===== config.mk =====
export PLATFORM = ihp-sg13g2
export DESIGN_NAME = rv_bus_arbiter
export DESIGN_NICKNAME = d
export VERILOG_FILES = /design/src/rtl/bus_pkg.sv /design/src/rtl/bus_rr_pick.sv /design/src/rtl/rv_bus_arbiter.sv
export SDC_FILE = /design/constraint.sdc
export NUM_CORES = 1
export LEC_CHECK = 0
export CAP_MARGIN = 30
export CORE_MARGIN = 20
export CORE_UTILIZATION = 45
export DETAILED_ROUTE_END_ITERATION = 6
export DONT_BUFFER_PORTS = 1
export PLACE_DENSITY_LB_ADDON = 0.2
export SLEW_MARGIN = 20
export SYNTH_ARGS = -nofsm -noshare
export SYNTH_HDL_FRONTEND = slang
export SYNTH_SLANG_ARGS = --single-unit

===== constraint.sdc =====
create_clock -name clk -period 2 [get_ports clk]
set_input_delay 0.2 -clock clk [delete_from_list [all_inputs] [get_ports clk]]
set_output_delay 0.2 -clock clk [all_outputs]
set_load 0.1 [all_outputs]

===== src/rtl/bus_pkg.sv =====
// Shared types for the RV32I system bus: arbiter FSM states and funct3 size codes.
// Mode codes match what the control unit drives on L_mode/S_mode.
package bus_pkg;

    typedef enum logic [1:0] {
        IDLE   = 2'd0,
        SETUP  = 2'd1,
        ACCESS = 2'd2,
        RESP   = 2'd3
    } state_e;

    localparam logic [2:0] F3_B  = 3'b000;
    localparam logic [2:0] F3_H  = 3'b001;
    localparam logic [2:0] F3_W  = 3'b010;
    localparam logic [2:0] F3_BU = 3'b100;
    localparam logic [2:0] F3_HU = 3'b101;

endpackage


===== src/rtl/bus_rr_pick.sv =====
// Two-way round-robin winner select; purely combinational.
// On a tie the master that was not served last wins (last=1 means m1 was last).
module bus_rr_pick (
    input  logic [1:0] req,
    input  logic       last,
    output logic [1:0] win
);

    always_comb begin
        win = 2'b00;
        case (req)
            2'b01:   win = 2'b01;
            2'b10:   win = 2'b10;
            2'b11:   win = last ? 2'b01 : 2'b10;
            default: win = 2'b00;
        endcase
    end

endmodule


===== src/rtl/rv_bus_arbiter.sv =====
// Two-master round-robin arbiter onto one APB-style slave; 3 cycles req->ready plus slave waits.
// Optional ACCESS watchdog under BUS_ARB_TIMEOUT_EN aborts stalled transfers with mN_err.
module rv_bus_arbiter
    import bus_pkg::*;
#(
    parameter int ADDR_W  = 32,
    parameter int DATA_W  = 32,
    parameter int TIMEOUT = 16
) (
    input  logic              clk,
    input  logic              reset,
    input  logic              m0_req,
    input  logic [ADDR_W-1:0] m0_addr,
    input  logic              m0_we,
    input  logic [DATA_W-1:0] m0_wdata,
    input  logic [2:0]        m0_mode,
    output logic [DATA_W-1:0] m0_rdata,
    output logic              m0_ready,
    output logic              m0_err,
    input  logic              m1_req,
    input  logic [ADDR_W-1:0] m1_addr,
    input  logic              m1_we,
    input  logic [DATA_W-1:0] m1_wdata,
    input  logic [2:0]        m1_mode,
    output logic [DATA_W-1:0] m1_rdata,
    output logic              m1_ready,
    output logic              m1_err,
    output logic              s_sel,
    output logic              s_en,
    output logic [ADDR_W-1:0] s_addr,
    output logic              s_we,
    output logic [DATA_W-1:0] s_wdata,
    output logic [2:0]        s_mode,
    input  logic [DATA_W-1:0] s_rdata,
    input  logic              s_ready,
    output logic [1:0]        grant
);

    if (TIMEOUT < 2 || TIMEOUT > 255) begin : g_timeout_range
        $error("rv_bus_arbiter: TIMEOUT must be in 2..255");
    end

    state_e            state;
    state_e            state_nxt;
    logic [1:0]        win;
    logic              last;
    logic [DATA_W-1:0] rdata_q;
    logic              to_hit;
    logic              resp_err;

    bus_rr_pick u_pick (
        .req  ({m1_req, m0_req}),
        .last (last),
        .win  (win)
    );

`ifdef BUS_ARB_TIMEOUT_EN
    localparam logic [7:0] TO_LAST = 8'(TIMEOUT - 1);

    logic [7:0] to_cnt;
    logic       err_q;

    // SETUP always precedes ACCESS, so clearing there is "clear on entry".
    always_ff @(posedge clk or posedge reset) begin
        if (reset) begin
            to_cnt <= '0;
        end else if (state == SETUP) begin
            to_cnt <= '0;
        end else if (state == ACCESS && !s_ready) begin
            to_cnt <= to_cnt + 8'd1;
        end
    end

    assign to_hit = (state == ACCESS) && !s_ready && (to_cnt == TO_LAST);

    always_ff @(posedge clk or posedge reset) begin
        if (reset) begin
            err_q <= 1'b0;
        end else if (state == ACCESS && s_ready) begin
            err_q <= 1'b0;
        end else if (to_hit) begin
            err_q <= 1'b1;
        end
    end

    assign resp_err = err_q;
`else
    assign to_hit   = 1'b0;
    assign resp_err = 1'b0;
`endif

    always_ff @(posedge clk or posedge reset) begin
        if (reset) begin
            state <= IDLE;
        end else begin
            state <= state_nxt;
        end
    end

    always_comb begin
        state_nxt = state;
        case (state)
            IDLE:    if (win != 2'b00) state_nxt = SETUP;
            SETUP:   state_nxt = ACCESS;
            ACCESS:  if (s_ready || to_hit) state_nxt = RESP;
            RESP:    state_nxt = IDLE;
            default: state_nxt = IDLE;
        endcase
    end

    // Grant, pointer and slave attributes are captured together on leaving IDLE.
    always_ff @(posedge clk or posedge reset) begin
        if (reset) begin
            grant   <= 2'b00;
            last    <= 1'b1;
            s_addr  <= '0;
            s_we    <= 1'b0;
            s_wdata <= '0;
            s_mode  <= 3'b000;
        end else if (state == IDLE && win != 2'b00) begin
            grant <= win;
            last  <= win[1];
            if (win[1]) begin
                s_addr  <= m1_addr;
                s_we    <= m1_we;
                s_wdata <= m1_wdata;
                s_mode  <= m1_mode;
            end else begin
                s_addr  <= m0_addr;
                s_we    <= m0_we;
                s_wdata <= m0_wdata;
                s_mode  <= m0_mode;
            end
        end else if (state == RESP) begin
            grant <= 2'b00;
        end
    end

    always_ff @(posedge clk or posedge reset) begin
        if (reset) begin
            rdata_q <= '0;
        end else if (state == ACCESS && s_ready) begin
            rdata_q <= s_rdata;
        end else if (to_hit) begin
            rdata_q <= '0;
        end
    end

    assign s_sel = (state == SETUP) || (state == ACCESS);
    assign s_en  = (state == ACCESS);

    assign m0_ready = (state == RESP) && grant[0];
    assign m1_ready = (state == RESP) && grant[1];
    assign m0_err   = m0_ready && resp_err;
    assign m1_err   = m1_ready && resp_err;
    // Stores return zero; rdata_q already holds zero after a watchdog abort.
    assign m0_rdata = (m0_ready && !s_we) ? rdata_q : '0;
    assign m1_rdata = (m1_ready && !s_we) ? rdata_q : '0;

endmodule


==> impl_metrics.env <==
export IMPL_cts_path_max_buffers=2
export IMPL_stdcell_count=718
export IMPL_dpl_cell_area_um2=11570
export IMPL_top_usage_layer="Metal2"
export IMPL_gp_congestion=0.6217
export IMPL_cp_depth=6
export IMPL_regToRegSetupSlack_ns=0.36
export IMPL_cellLeakagePower_nw=779.5
export IMPL_multi_input_area_um2=4106
export IMPL_setup_viol=0
export IMPL_cts_clk_slew_worst_paths_ns=0.03
export IMPL_die_w_um=194.4
export IMPL_critical_path_endpoint_type="output pin"
export IMPL_drtIter0Drc=303
export IMPL_fill_cells=1217
export IMPL_final_setup_tns_ns=0
export IMPL_dp_cells=669
export IMPL_track_usage=0.09740
export IMPL_fmax_mhz=571.0
export IMPL_antenna_found_initial=0
export IMPL_netlist_instances=578
export IMPL_dp_hpwl_um=23860
export IMPL_use_metal4=0.003821
export IMPL_vias=5189
export IMPL_reg2reg_depth=6
export IMPL_syn_area_per_cell_um2=18.56
export IMPL_holdPathStages=2
export IMPL_firstDrtPassIters=5
export IMPL_holdWs_ns=0.02283
export IMPL_synth_top_cell_by_area="dfrbpq_1"
export IMPL_postLayoutCellArea_um2=12760
export IMPL_yosysWarnings=1
export IMPL_io_pins=313
export IMPL_cts_sinks=105
export IMPL_floorplan_die_area_um2=37790
export IMPL_synthDominantCellAreaShare=0.4795
export IMPL_crit_path_start_kind="flop"
export IMPL_cts_htree_levels=4
export IMPL_most_common_layout_cells="nand4_1, dfrbpq_1, buf_1"
export IMPL_power_mw=11.59
export IMPL_first_global_vias=5040
export IMPL_area_delta_synth_final_pct=19.00
export IMPL_clock_skew_ns=0.009353
export IMPL_grt_setup_unrepaired="no"
export IMPL_crit_end="m0_rdata[24]"
export IMPL_cpPeakStageDelay_ns=0.28
export IMPL_grt_pass1_wl_um=40080
export IMPL_setup_ws_ns=0.2485
export IMPL_cts_buffers=17
export IMPL_drive_gt1_frac=0.1365
export IMPL_cp_top_family="simple AND/OR/NAND/NOR gates"
export IMPL_maxSlewHeadroom=0.8037
export IMPL_seqCellArea_um2=5144
export IMPL_cp_cell_sequence="and3_2 > nor2b_2 > buf_2 > buf_1 > and2_1 > buf_8"
export IMPL_cpMaxStageDelayCell="dfrbpq_1"
export IMPL_reg2reg_from="state[0]"
export IMPL_mappedNetlistArea_um2=10730
export IMPL_grt_overflow_total=0
export IMPL_period_share=0.8757
export IMPL_die_height_um=194.4
export IMPL_crit_path_max_fanout=8
export IMPL_drc=0
export IMPL_hold_viol=0
export IMPL_arrival_ns=1.55
export IMPL_status="complete, but fails checks"
export IMPL_cts_resized_gates=0
export IMPL_fp_coreArea_um2=23300
export IMPL_nets=886
export IMPL_n_tap_cell=0
export IMPL_insertion_delay_ns=0.30
export IMPL_routedWlPerCell_um=40.48
export IMPL_drv_fanout=1
export IMPL_final_common_cell="nand4_1"
export IMPL_tightest_slew_ns=0.4922
export IMPL_critPathBufInv=3
export IMPL_viasPerCell=7.227
export IMPL_num_antenna_cells=0
export IMPL_core_rowCount=40
export IMPL_dp_slack_ns=0.5611
export IMPL_powerDensity_nw_per_um2=908.4
export IMPL_required_ns=1.80
export IMPL_synth_area_leaders="dfrbpq_1, nand4_1, buf_8"
export IMPL_vdd_drop_max_uv=7628
export IMPL_violations="max-fanout violations"
export IMPL_startpoint="state[0]"
export IMPL_io_buffers=0
export IMPL_crit_type="reg2out"
export IMPL_maxCapViolations=0
export IMPL_min_period_ns=1.751
export IMPL_slew_viol_final=0
export IMPL_ys_types=22
export IMPL_initial_core_util=0.4604
export IMPL_grt_max_degree=72
export IMPL_wl_um=29070
export IMPL_r2r_end="s_addr[23]"
export IMPL_ys_seq_elements=105
export IMPL_final_core_util=0.5479
export IMPL_seq_area_frac_synth=0.4795
export IMPL_cts_tree="done"
export IMPL_globalRoutemetal2Util=0.2258
export IMPL_min_path_type="in2reg"
export IMPL_ant_nets=0
export IMPL_grt_use_metal3=0.1663
export IMPL_cts_root_buffer="buf_8"
-- layer usage --
metal	wire length, µm	share of wire	vias to the layer above
Metal1	-	-	2498
Metal2	13530	0.47	2484
Metal5	0	0	-
Metal4	1278	0.044	0
Metal3	14260	0.49	207
-- Yosys cell counts --
cell,n
and2_1,64
and3_2,2
buf_1,22
buf_16,8
buf_2,13
buf_4,4
buf_8,32
dfrbpq_1,105
inv_1,3
mux2_1,32
nand2_1,3
nand2_2,1
nand2b_2,1
nand3_1,70
nand4_1,136
nor2_1,1
nor2_2,1
nor2b_2,3
o21ai_1,73
or2_1,1
tielo,1
xor2_1,2
-- state kept, by name, summed over array words and instances, names as in the netlist --
| name | flops |
|---|---|
| s_we | 1 |
| s_wdata | 32 |
| s_mode | 3 |
| rdata_q | 32 |
| state | 2 |
| s_addr | 32 |
| grant | 2 |
| last | 1 |
-- how the worst min path moves through the flow --
stage,slack [ns],endpoint,from
after floorplan,0.29,last,last
after detailed placement,0.31,last,last
after global placement,0.31,last,last
after CTS,0.001,s_addr[5],m1_addr[5]
final,0.02,s_addr[5],m1_addr[5]
after global routing,-0.009,rdata_q[3],s_rdata[3]
-- timing repair --
action                    CTS  global route
hold buffers                0            25
setup buffers               0             0
hold endpoints to repair    0            21
-- where the power goes --
| group | switching, mW | total, mW | internal (mW) |
|---|---|---|---|
| clock network | 0.615 | 1.82 | 1.21 |
| logic | 1.74 | 2.86 | 1.12 |
| registers | 2.65 | 6.91 | 4.26 |
-- cell type report --
class                      count  share of cell area
multi-input combinational    390              0.3217
inverter                       3            0.001421
timing repair buffer         194              0.2111
tie                            2            0.001137
sequential                   105              0.4030
clock buffer                  17             0.05871
clock inverter                 7            0.002985
-- cell families (layout without fill, tap and decap cells) --
family                    count (synthesis)  after routing  share of synthesized area
and+or+nand+nor                         283            283                     0.2642
DFF                                     105            105                     0.4795
buffers and inverters                    82            221                     0.1370
AOI/OAI and AO/OA                        73             73                    0.06174
muxes                                    32             32                    0.05413
xor gates and xnor gates                  2              2                   0.002706
other                                     1              2                  0.0006766
Power figures use the tool's default switching activity.
